### config.mk
export PLATFORM = ihp-sg13g2
export DESIGN_NAME = mc_pad_gpio_ctrl
export DESIGN_NICKNAME = d
export VERILOG_FILES = /design/src/rtl/mc_pad_gpio_ctrl.sv
export SDC_FILE = /design/constraint.sdc
export NUM_CORES = 1
export LEC_CHECK = 0
export BUFFER_PORTS_ARGS = -buffer_cell sg13g2_buf_4
export CAP_MARGIN = 20
export CORE_MARGIN = 20
export CORE_UTILIZATION = 50
export CTS_BUF_LIST = sg13g2_buf_8 sg13g2_buf_16
export CTS_CLUSTER_DIAMETER = 200
export DETAILED_ROUTE_END_ITERATION = 6
export PLACE_DENSITY = 0.86
export SYNTH_ARGS = -nofsm -noshare
export SYNTH_HDL_FRONTEND = slang
export SYNTH_SLANG_ARGS = --single-unit
### constraint.sdc
create_clock -name clk_i -period 0.8 [get_ports clk_i]
set_input_delay 0.08 -clock clk_i [delete_from_list [all_inputs] [get_ports clk_i]]
set_output_delay 0.08 -clock clk_i [all_outputs]
set_load 0.02 [all_outputs]
### src/rtl/mc_pad_gpio_ctrl.sv
// Per-pin pad control for a bank of bidirectional pads: registered output path,
// synchronized and debounced input path, and sticky rise/fall edge interrupts.
module mc_pad_gpio_ctrl #(
  parameter int unsigned NumPads        = 8,
  parameter int unsigned SyncStages     = 2,
  parameter int unsigned DebounceCycles = 4
) (
  input  logic               clk_i,
  input  logic               rst_ni,
  input  logic [NumPads-1:0] out_i,
  input  logic [NumPads-1:0] oe_i,
  input  logic [NumPads-1:0] debounce_en_i,
  input  logic [NumPads-1:0] irq_rise_en_i,
  input  logic [NumPads-1:0] irq_fall_en_i,
  input  logic [NumPads-1:0] irq_clear_i,
  output logic [NumPads-1:0] pad_d_o,
  output logic [NumPads-1:0] pad_oe_o,
  input  logic [NumPads-1:0] pad_d_i,
  output logic [NumPads-1:0] in_o,
  output logic [NumPads-1:0] irq_pending_o,
  output logic               irq_o
);

  localparam int unsigned CntW = (DebounceCycles > 1) ? $clog2(DebounceCycles) : 1;
  localparam logic [CntW-1:0] CntMax = CntW'(DebounceCycles - 1);

  logic [NumPads-1:0] pad_d_q, pad_oe_q;
  logic [NumPads-1:0] sync_q [SyncStages];
  logic [NumPads-1:0] sync_s;
  logic [CntW-1:0]    cnt_q [NumPads];
  logic [CntW-1:0]    cnt_d [NumPads];
  logic [NumPads-1:0] stable_q, stable_d;
  logic [NumPads-1:0] stable_prev_q;
  logic [NumPads-1:0] rise_evt, fall_evt, set_evt;
  logic [NumPads-1:0] pending_q, pending_d;

  // Output path: straight registered copy of the register-file values.
  always_ff @(posedge clk_i or negedge rst_ni) begin
    if (!rst_ni) begin
      pad_d_q  <= '0;
      pad_oe_q <= '0;
    end else begin
      pad_d_q  <= out_i;
      pad_oe_q <= oe_i;
    end
  end

  always_ff @(posedge clk_i or negedge rst_ni) begin
    if (!rst_ni) begin
      for (int s = 0; s < int'(SyncStages); s++) sync_q[s] <= '0;
    end else begin
      sync_q[0] <= pad_d_i;
      for (int s = 1; s < int'(SyncStages); s++) sync_q[s] <= sync_q[s-1];
    end
  end

  assign sync_s = sync_q[SyncStages-1];

  // A new level is accepted only after DebounceCycles consecutive mismatching
  // cycles; any matching cycle or a disabled cycle throws the partial count away.
  always_comb begin
    stable_d = stable_q;
    for (int p = 0; p < int'(NumPads); p++) begin
      cnt_d[p] = '0;
      if (!debounce_en_i[p]) begin
        stable_d[p] = sync_s[p];
      end else if (sync_s[p] != stable_q[p]) begin
        if (cnt_q[p] == CntMax) begin
          stable_d[p] = sync_s[p];
        end else begin
          cnt_d[p] = cnt_q[p] + CntW'(1);
        end
      end
    end
  end

  always_ff @(posedge clk_i or negedge rst_ni) begin
    if (!rst_ni) begin
      stable_q      <= '0;
      stable_prev_q <= '0;
      for (int p = 0; p < int'(NumPads); p++) cnt_q[p] <= '0;
    end else begin
      stable_q      <= stable_d;
      stable_prev_q <= stable_q;
      for (int p = 0; p < int'(NumPads); p++) cnt_q[p] <= cnt_d[p];
    end
  end

  // Edges are taken from the registered filtered level, so pending rises the
  // cycle after in_o changes; a new event beats a simultaneous clear.
  assign rise_evt  = stable_q & ~stable_prev_q;
  assign fall_evt  = ~stable_q & stable_prev_q;
  assign set_evt   = (rise_evt & irq_rise_en_i) | (fall_evt & irq_fall_en_i);
  assign pending_d = set_evt | (pending_q & ~irq_clear_i);

  always_ff @(posedge clk_i or negedge rst_ni) begin
    if (!rst_ni) begin
      pending_q <= '0;
    end else begin
      pending_q <= pending_d;
    end
  end

  assign pad_d_o       = pad_d_q;
  assign pad_oe_o      = pad_oe_q;
  assign in_o          = stable_q;
  assign irq_pending_o = pending_q;
  assign irq_o         = |pending_q;

endmodule

### Word-level counts from Yosys, hierarchy flattened

Cells that the tools add are included.
Widths: inputs -> output; s select.

* flip-flop bits (word level): 72
* latch bits: 0
* memory bits (writable): 0
* memory bits (read-only): 0
* input port bits: 58
* output and inout bits: 33
* word-level logic and storage cells: 129
* memories: 0

* add/subtract/negate cells: 8
* $mul: 0
* div/mod/pow operators: 0
* magnitude comparators: 0
* equal/unequal tests: 32
* shift operators: 0
* multiplexer cells: 48
* bitwise operators: 10
* reductions and logical operators: 9

Operators with widths (number)
* $mux 2: 24
* $and 8x8->8: 5
* $ne 2x1->1 const B: 16
* $mux 1: 24
* $not 8->8: 3
* $add 2x1->2 const B: 8
* $eq 2x2->1 const B: 8
* $or 8x8->8: 2
* $reduce_and 2->1: 8
* $ne 1x1->1: 8
* $reduce_or 8->1: 1

### Logic depth before layout (Yosys ltp)

Gate-level depths: netlist (run 1).

* depth in word-level cells: 5
* mapped depth: 3
* gate-level depth less buffers: 3

### Worst setup path before layout (run 1)

No wires, ideal clock.

* path kind: register to register
* start: register stable_q[1], in the netlist in_o[1]
* end: register cnt_q[13] in the netlist's numbering
* setup time: 121 ps
* arrival time: 514 ps
* data required time: 679 ps
* slack: 166 ps
* cell stages (with the launch flop): 4
* buffers on the path: 0
* clock period less this slack: 634 ps
* cells stage by stage: dfrbpq_1 -> xor2_1 -> nand2_1 -> nor2_1

RTL lines
* start, declared: RTL line 32 `logic [NumPads-1:0] stable_q, stable_d;`
* start signal, assigned: RTL line 83 `stable_q <= stable_d;`
* end, declared: RTL line 30 `logic [CntW-1:0] cnt_q [NumPads];`

### Worst setup path in the final report (run 1)

* start: register pending_q[5], in the netlist irq_pending_o[5]
* end: output port irq_o

* cells in the longest elaborated chain, start to end: 1

RTL lines
* start, declared: RTL line 35 `logic [NumPads-1:0] pending_q, pending_d;`
* start signal, assigned: RTL line 100 `pending_q <= pending_d;`
* $reduce_or 8->1: RTL line 108 `assign irq_o = |pending_q;`
* end, declared: RTL line 21 `output logic irq_o`

Every way passes these cells.

==> results_dict.tcl, run 1 <==
set metrics [dict create \
    placed_cells 286 \
    p_sw_frac 0.168 \
    yosys.area_share.simple 0.0743 \
    ys_ff_latch 72 \
    antenna_found_initial 0 \
    hp-start "irq_fall_en_i[0]" \
    die_width_um 136 \
    power-per-cell-area_mw_per_mm2 1400 \
    cp-end-kind "output pin" \
    r2r-end "cnt_q[7]" \
    clk_pin_slew_ps 30 \
    path_max_fanout 3 \
    synth_mux_area_frac 0.0322 \
    cts_tree "done" \
    vias_per_cell 5.50 \
    worstPathRequired_ps 720 \
    synth_nets 237 \
    rows 24 \
    fin_util 0.871 \
    rsz0062_at_grt "true" \
    wirelength_um 11000 \
    total_leakage_power_uw 0.168 \
    failed_checks "fanout limit, setup timing" \
    hold_viol 0 \
    hold_end "irq_pending_o[0]" \
    critical_path_class "flip-flop to output pin" \
    synthDistinctLibCells 13 \
    grt_usage 0.0875 \
    fin_cells 351 \
    gp_congestion 0.576 \
    numPortBuffers 90 \
    syn2layout_area_growth_pct 64.5 \
    synthCells 179 \
    start_kind "flip-flop" \
    ys_warn_count 1 \
    die_area_mm2 0.0184 \
    max-slew-margin-rel 0.931 \
    ys.flop_type "dfrbpq_1" \
    synth_compound_area_frac 0.0508 \
    numCtsBuffers 17 \
    layout_setup_ws_ps -116 \
    finalClockSkew_ps 11.0 \
    hold_depth 3 \
    slew_violations 0 \
    status "finished, violations left" \
    yosys.area_share.xor_xnor 0.0509 \
    r2r_slack_ps 30 \
    fanout_violations 1 \
    grt_max_degree 17 \
    finalPower_uw 10500 \
    synth_seq_area_share 0.773 \
    post-place-ws_ps 140 \
    grt-ovfl-total 0 \
    worstPathArrival_ps 840 \
    htree_levels 4 \
    maxCapViolations 0 \
    layout-drive-gt1-share 0.345 \
    via_count 1929 \
    ir_drop_mv 15.2 \
    syn_area_mm2 0.00457 \
    yosys-top-cells-count "72 x dfrbpq_1, 16 x inv_1, 16 x nor2_1" \
    cts_root_buf "buf_8" \
    clk_path_buf_depth 2 \
    netlist_top_cells_area "dfrbpq_1 77%, mux2_1 2.8%, nor2_1 2.5%" \
    seqPwrFrac 0.509 \
    reg2reg_from "in_o[4]" \
    antenna_cells 0 \
    period_share 1.15 \
    fmax_ghz 1.09 \
    synth_comb_area_leader "simple AND/OR/NAND/NOR gates" \
    ant_nets 0 \
    initial_core_util 0.529 \
    wl_per_cell_um 31.5 \
    num-nets-final 403 \
    core_mm2 0.00862 \
    internal_power_uw 8710 \
    rr_worst_depth 3 \
    syn_avg_cell_area_um2 25.5 \
    tap_cells 0 \
    firstDrtPassIters 4 \
    netlist.area_leader.share 0.773 \
    worstMarginPinSlew_ps 173 \
    period_needed_ps 916 \
    dp_hpwl_um 6740 \
    drcViolationCount 0 \
    clockPowerShare 0.405 \
    top_level_ports 91 \
    post-synth-top-count-cell "dfrbpq_1" \
    power.share.combinational 0.086 \
    clk_latency_ps 290 \
    drt_iter0_drc 111 \
    hold_ws_ps 26.4 \
    cts_sinks 72 \
    synth_top_cell_by_area "dfrbpq_1" \
    p_switching_uw 1760 \
    min_path_type "input pin to flip-flop" \
    setup_viol 1 \
    die-height_um 136 \
    grt_pass1_vias 2127 \
    grt_pass1_wl_um 16600 \
]
## per-layer routing
| layer | track usage | wire (µm) |
|---|---|---|
| Metal2 | 0.230 | 6260 |
| Metal3 | 0.132 | 4680 |
| Metal4 | 0 | 106 |
| Metal5 | 0 | 0 |
## power by group through the flow
| stage | Combinational (µW) | Clock, µW | Sequential [µW] |
|---|---|---|---|
| 6_report | 899 | 4240 | 5330 |
| 5_1_grt | 960 | 4440 | 5350 |
| 4_1_cts | 885 | 4250 | 5320 |
| 3_5_place_dp | 742 | 0 | 5340 |
| 3_3_place_gp | 720 | 0 | 5320 |
| 2_1_floorplan | 195 | 0 | 5390 |
## critical path, stage by stage, from the launching register on
cell and delay [ps]:
dfrbpq_2 200, nor4_2 170, nand2_1 80, buf_4 100
## flip-flops by register name, indices dropped and copies added (netlist names)
register,cells
cnt_q,16
in_o,8
irq_pending_o,8
pad_d_o,8
pad_oe_o,8
stable_prev_q,8
sync_q,8
sync_s,8
## timing repair
item / CTS / global route
hold endpoints to repair: 48 / 0
resized for setup: 2 / 3
setup buffers: 0 / 0
gates cloned: 0 / 0
endpoints found under the setup margin: 1 / 6
pin swaps: 2 / 3
hold buffers: 40 / 0
## cell type report
cell class | instances | area (µm²)
Inverter | 16 | 87.1
Multi-Input combinational cell | 91 | 962
Fill cell | 218 | 1110
Clock inverter | 8 | 43.5
Clock buffer | 17 | 749
Timing Repair Buffer | 147 | 2130
Sequential cell | 72 | 3530
## cells in the final DEF, fill, tap and decap left out, drive strengths merged
cell         synthesis  routed
nor2b               11      11
xnor2                8       8
dlygate4sd3          0      40
o21ai                8       8
a22oi                8       8
nand2               14      14
a21oi                8       8
dfrbpq              72      72
nor2                16      16
xor2                 8       8
buf                  0     124
nor4                 2       2
mux2                 8       8
inv                 16      24
## how the worst max path moves through the flow
stage,slack [ps],endpoint,start,cells past startpoint
2_1_floorplan,170,cnt_q[13],in_o[1],3
3_3_place_gp,130,irq_o,irq_pending_o[6],3
3_5_place_dp,140,irq_o,irq_pending_o[6],3
4_1_cts,-120,irq_o,irq_pending_o[3],3
5_1_grt,-160,irq_o,irq_pending_o[3],3
6_report,-120,irq_o,irq_pending_o[5],3
## through the flow
step	instance area, µm²	setup TNS [ps]
4_1_cts	7500	-118
2_1_floorplan	4570	0
6_report	7510	-116
3_3_place_gp	6040	0
3_5_place_dp	6040	0
5_1_grt	7510	-161
## cells by family (layout without fill, tap and decap cells)
kind of cell | Yosys count | in the layout
flops | 72 | 72
simple gates | 43 | 43
compound gates | 24 | 24
xor+xnor | 16 | 16
buf+inv | 16 | 188
mux | 8 | 8
(Power assumes the default switching activity.)
==> inputs of run 2 (changes only) <==
CORE_UTILIZATION = 45   (was 50)
GPL_ROUTABILITY_DRIVEN = 0   (was default)
PLACE_DENSITY = 0.79   (was 0.86)
==> run 2 against run 1 <==
Effect of this change: the run still ends with fanout limit, setup timing unresolved; global-route usage down 1.3 points; critical path type unchanged; utilization down 7.2 points; hold slack better by 6.4 ps; critical endpoint unchanged; wire length down 6.5%; cell count up 0.57%; non-clock buffer count up 2; power about the same; setup slack better by 5.5 ps; critical path depth unchanged; clock skew down 7.9 ps; via count down 3.9%; fmax up 0.61%.
==> results_dict.tcl, run 2 (same netlist as run 1, synthesis figures left out) <==
set metrics [dict create \
    status "finished, violations left" \
    failed_checks "fanout limit, setup timing" \
    cp-end-kind "output pin" \
    core_mm2 0.00948 \
    power-per-cell-area_mw_per_mm2 1380 \
    path_max_fanout 3 \
    ir_drop_mv 10.9 \
    ant_nets 0 \
    slew_violations 0 \
    final_cell_mix "89 x buf_4, 65 x dfrbpq_1, 41 x dlygate4sd3_1" \
    fillers 303 \
    grt-ovfl-total 0 \
    die_area_mm2 0.0198 \
    max-slew-margin-rel 0.921 \
    grt_usage 0.0748 \
    fanout_violations 1 \
    maxCapViolations 0 \
    dp_hpwl_um 6630 \
    setup_viol 1 \
    total_leakage_power_uw 0.214 \
    cts_tree "done" \
    rsz0062_at_grt "true" \
    vias_per_cell 5.25 \
    largest_reg_flops 16 \
    period_needed_ps 911 \
    wl_metal2_um 5740 \
    final.setup.tns_ps -111 \
    finalClockSkew_ps 3.10 \
    firstDrtPassIters 4 \
    grt_pass1_wl_um 15400 \
    wirelength_um 10300 \
    layout-drive-gt1-share 0.357 \
    hold_viol 0 \
    mostFrequentLayoutCell "buf_4" \
    syn2layout_area_growth_pct 65.8 \
    numCtsBuffers 17 \
    critPathSlowestCell "dfrbpq_2" \
    initial_core_util 0.482 \
    slowest_delay_ps 190 \
    die-height_um 141 \
    worstMarginPinSlew_ps 197 \
    clk_latency_ps 290 \
    min_path_type "input pin to flip-flop" \
    die_width_um 141 \
    critical_path_class "flip-flop to output pin" \
    antenna_cells 0 \
    wl_metal3_um 4300 \
    wl_per_cell_um 29.3 \
    finalPower_uw 10500 \
    metal4_length_um 290 \
    tap_cells 0 \
    clk_path_buf_depth 2 \
    num-nets-final 405 \
    cts_sinks 72 \
    antenna_found_initial 0 \
    drt_iter0_drc 123 \
    htree_levels 4 \
    worstPathArrival_ps 830 \
    layout_setup_ws_ps -111 \
    path_cells "nor4_2 -> nand2_2 -> buf_8" \
    drcViolationCount 0 \
    numPortBuffers 90 \
    highest_layer "Metal4" \
    max_flop_register "cnt_q" \
    grt_max_degree 17 \
    top_level_ports 91 \
    grt_pass1_vias 2100 \
    worstPathRequired_ps 720 \
    fmax_ghz 1.10 \
    start_kind "flip-flop" \
    period_share 1.14 \
    rows 25 \
    cts_root_buf "buf_8" \
    via_count 1854 \
    clk_pin_slew_ps 30 \
]
## run 2: cell count changes in the layout (fill, tap and decap cells not counted), moves of 2 or more
| cell | delta |
|---|---|
| dfrbpq_1 | -3 |
| dfrbpq_2 | +3 |
| buf_4 | -2 |
| buf_8 | +2 |
## run 2: report_power, final
part           internal, µW  total, µW  switching (µW)
Sequential             5170       5330             161
Combinational           549        906             357
Clock                  3020       4240            1220
Total                  8730      10500            1740
## run 2: final cells by class
| type | instances | area, µm² | area share |
|---|---|---|---|
| Clock buffer | 17 | 749 | 0.0990 |
| Clock inverter | 8 | 43.5 | 0.00575 |
| Inverter | 16 | 87.1 | 0.0115 |
| Multi-Input combinational cell | 91 | 976 | 0.129 |
| Sequential cell | 72 | 3540 | 0.468 |
| Timing Repair Buffer | 149 | 2170 | 0.287 |
## run 2: what timing repair did
item,CTS,global route
hold buffers,41,0
endpoints found under the setup margin,1,6
setup buffers,0,3
hold endpoints to repair,50,0
pin swaps,2,2
gates resized for setup,3,8
## run 2: final timing paths
check	startpoint	to	slack, ps	cells past startpoint
worst max-delay path	irq_pending_o[3]	irq_o	-110	3
worst min-delay path	irq_fall_en_i[2]	irq_pending_o[2]	30	3
worst max register to register	in_o[5]	cnt_q[5]	120	3
worst min register to register	sync_q[10]	sync_s[2]	190	0
max in group asynchronous	rst_ni	sync_s[2]	130	4
min in group asynchronous	rst_ni	stable_prev_q[3]	380	2
## run 2: worst max-delay path, delay by kind of cell (launching register included)
kind          cells  cell delay, ps
buf+inv           1              90
simple gates      2             260
flops             1             190
## run 2: stage by stage
| step | instance area [µm²] | worst slack (ps) | utilization | std cells | hold slack (ps) |
|---|---|---|---|---|---|
| 6_report | 7570 | -111 | 0.798 | 353 | 32.8 |
| 5_1_grt | 7570 | -174 | 0.798 | 353 | 24.2 |
| 2_1_floorplan | 4570 | 166 | - | 179 | 112 |
| 3_5_place_dp | 6040 | 115 | 0.637 | 284 | 172 |
| 3_3_place_gp | 6040 | 130 | 0.637 | 284 | 172 |
| 4_1_cts | 7520 | -136 | 0.793 | 350 | 0.0119 |
## run 2: metal layers
metal,vias to the layer above,track usage
Metal5,-,0
Metal4,0,0.00739
Metal3,29,0.112
Metal1,991,-
Metal2,834,0.191
==> inputs of run 3 (changes only) <==
==> constraint.sdc (replaced) <==
create_clock -name clk_i -period 0.8 [get_ports clk_i]
set_input_delay 0.24 -clock clk_i [delete_from_list [all_inputs] [get_ports clk_i]]
set_output_delay 0.24 -clock clk_i [all_outputs]
set_load 0.02 [all_outputs]
==> run 3 against run 2 <==
Effect of this change: the run still ends with fanout limit, setup timing unresolved; flip-flop and latch count is the same; sequential share of layout area grew 1.3 points; register-to-register slack lost 90 ps; clock-buffer cell count is the same; final area shrank 1.6%; non-clock buffer count shrank 25; clock skew grew 5.8 ps; first-iteration DRC count shrank 37%; wire length shrank 8.7%; clock power is essentially flat; highest routed layer unchanged.
==> results_dict.tcl, run 3 (same netlist as run 1, synthesis figures left out) <==
set metrics [dict create \
    status "finished, violations left" \
    failed_checks "fanout limit, setup timing" \
    mostFrequentLayoutCell "buf_4" \
    critical_path_class "flip-flop to output pin" \
    worstPathArrival_ps 820 \
    fmax_ghz 0.947 \
    die_width_um 141 \
    finalClockSkew_ps 8.87 \
    die_area_mm2 0.0198 \
    firstDrtPassIters 4 \
    rr_worst_depth 4 \
    grt-ovfl-total 0 \
    period_needed_ps 1060 \
    placed_cells 290 \
    worstMarginPinSlew_ps 198 \
    drt_iter0_drc 77 \
    fanout_violations 1 \
    reg2reg_from "in_o[4]" \
    cts_root_buf "buf_8" \
    cts_sinks 72 \
    r2r_slack_ps 30 \
    finalPower_uw 10600 \
    max-slew-margin-rel 0.921 \
    r2r-end "cnt_q[7]" \
    wirelength_um 9440 \
    min_path_type "input pin to flip-flop" \
    period_share 1.32 \
    cts_tree "done" \
    antenna_found_initial 0 \
    total_leakage_power_uw 0.222 \
    rsz0062_at_grt "true" \
    ant_nets 0 \
    via_count 1718 \
    start_kind "flip-flop" \
    hp-start "pad_d_i[6]" \
    hold_viol 0 \
    ir_drop_mv 10.9 \
    final_cell_mix "60 x buf_4, 43 x dfrbpq_1, 40 x buf_8" \
    numCtsBuffers 17 \
    htree_levels 4 \
    layout-drive-gt1-share 0.470 \
    wl_metal3_um 4120 \
    cp-end-kind "output pin" \
    grt_pass1_wl_um 14100 \
    drcViolationCount 0 \
    tap_cells 0 \
    largest_reg_flops 16 \
    fin_cells 328 \
    worstPathRequired_ps 560 \
    antenna_cells 0 \
    clk_latency_ps 290 \
    dp_hpwl_um 6560 \
    slew_violations 0 \
    die-height_um 141 \
    initial_core_util 0.482 \
    hold_depth 1 \
    wl_per_cell_um 28.8 \
    syn2layout_area_growth_pct 63.2 \
    clk_path_buf_depth 2 \
    hold_ws_ps 33.6 \
    numPortBuffers 90 \
    highest_layer "Metal4" \
    maxCapViolations 0 \
    path_max_fanout 3 \
    cts_hold_buf 0 \
    vias_per_cell 5.24 \
    dpl_cell_area_mm2 0.00613 \
    num-nets-final 380 \
    metal4_length_um 28 \
    power-per-cell-area_mw_per_mm2 1430 \
    core_mm2 0.00948 \
    fin_util 0.786 \
    layout_setup_ws_ps -256 \
    grt_pass1_vias 1857 \
    top_level_ports 91 \
    rows 25 \
    clk_pin_slew_ps 30 \
    hold_end "sync_q[14]" \
    grt_max_degree 17 \
    setup_viol 14 \
    wl_metal2_um 5280 \
    stdcell_area_mm2 0.00745 \
    fillers 317 \
    max_flop_register "cnt_q" \
    grt_usage 0.0677 \
]
## run 3: cell count changes in the layout (fill, tap and decap cells not counted), sizes merged
cell,previous run,this run
dlygate4sd3,41,0
buf,125,141
## run 3: worst max-delay path, stage by stage, from the launching register on
cell and delay [ps]:
dfrbpq_2 200, nor4_2 140, nand2_1 90, buf_4 100
## run 3: repair_timing
action                                  4_1_cts  5_1_grt
resized for setup                            59       16
gates cloned                                  0        0
pin swaps                                     1        0
setup buffers                                11        3
endpoints found under the setup margin       33       37
## run 3: power breakdown
| part | switching (µW) | internal, µW |
|---|---|---|
| Sequential | 144 | 5200 |
| Combinational | 384 | 672 |
| Clock | 1210 | 3020 |
## run 3: metrics by stage
step,worst slack [ps],TNS [ps]
3_5_place_dp,-5.36,-5.36
6_report,-256,-789
2_1_floorplan,32.8,0
4_1_cts,-258,-965
5_1_grt,-296,-1840
3_3_place_gp,-1.73,-1.73
## run 3: area by class of cell
| type | count | area [µm²] | area share |
|---|---|---|---|
| Clock buffer | 17 | 749 | 0.101 |
| Clock inverter | 8 | 43.5 | 0.00584 |
| Inverter | 16 | 87.1 | 0.0117 |
| Multi-Input combinational cell | 91 | 973 | 0.131 |
| Sequential cell | 72 | 3580 | 0.480 |
| Timing Repair Buffer | 124 | 2020 | 0.271 |
## run 3: worst max path at each step
stage,start,endpoint,depth (start not counted)
finish,irq_pending_o[2],irq_o,3
global route,irq_pending_o[2],irq_o,3
CTS,irq_pending_o[6],irq_o,3
detailed placement,irq_pending_o[6],irq_o,3
global placement,irq_pending_o[6],irq_o,3
floorplan,irq_pending_o[6],irq_o,2
## run 3: per-layer routing
layer,vias up,GRT usage
Metal1,937,-
Metal4,0,0
Metal2,771,0.176
Metal5,-,0
Metal3,10,0.104
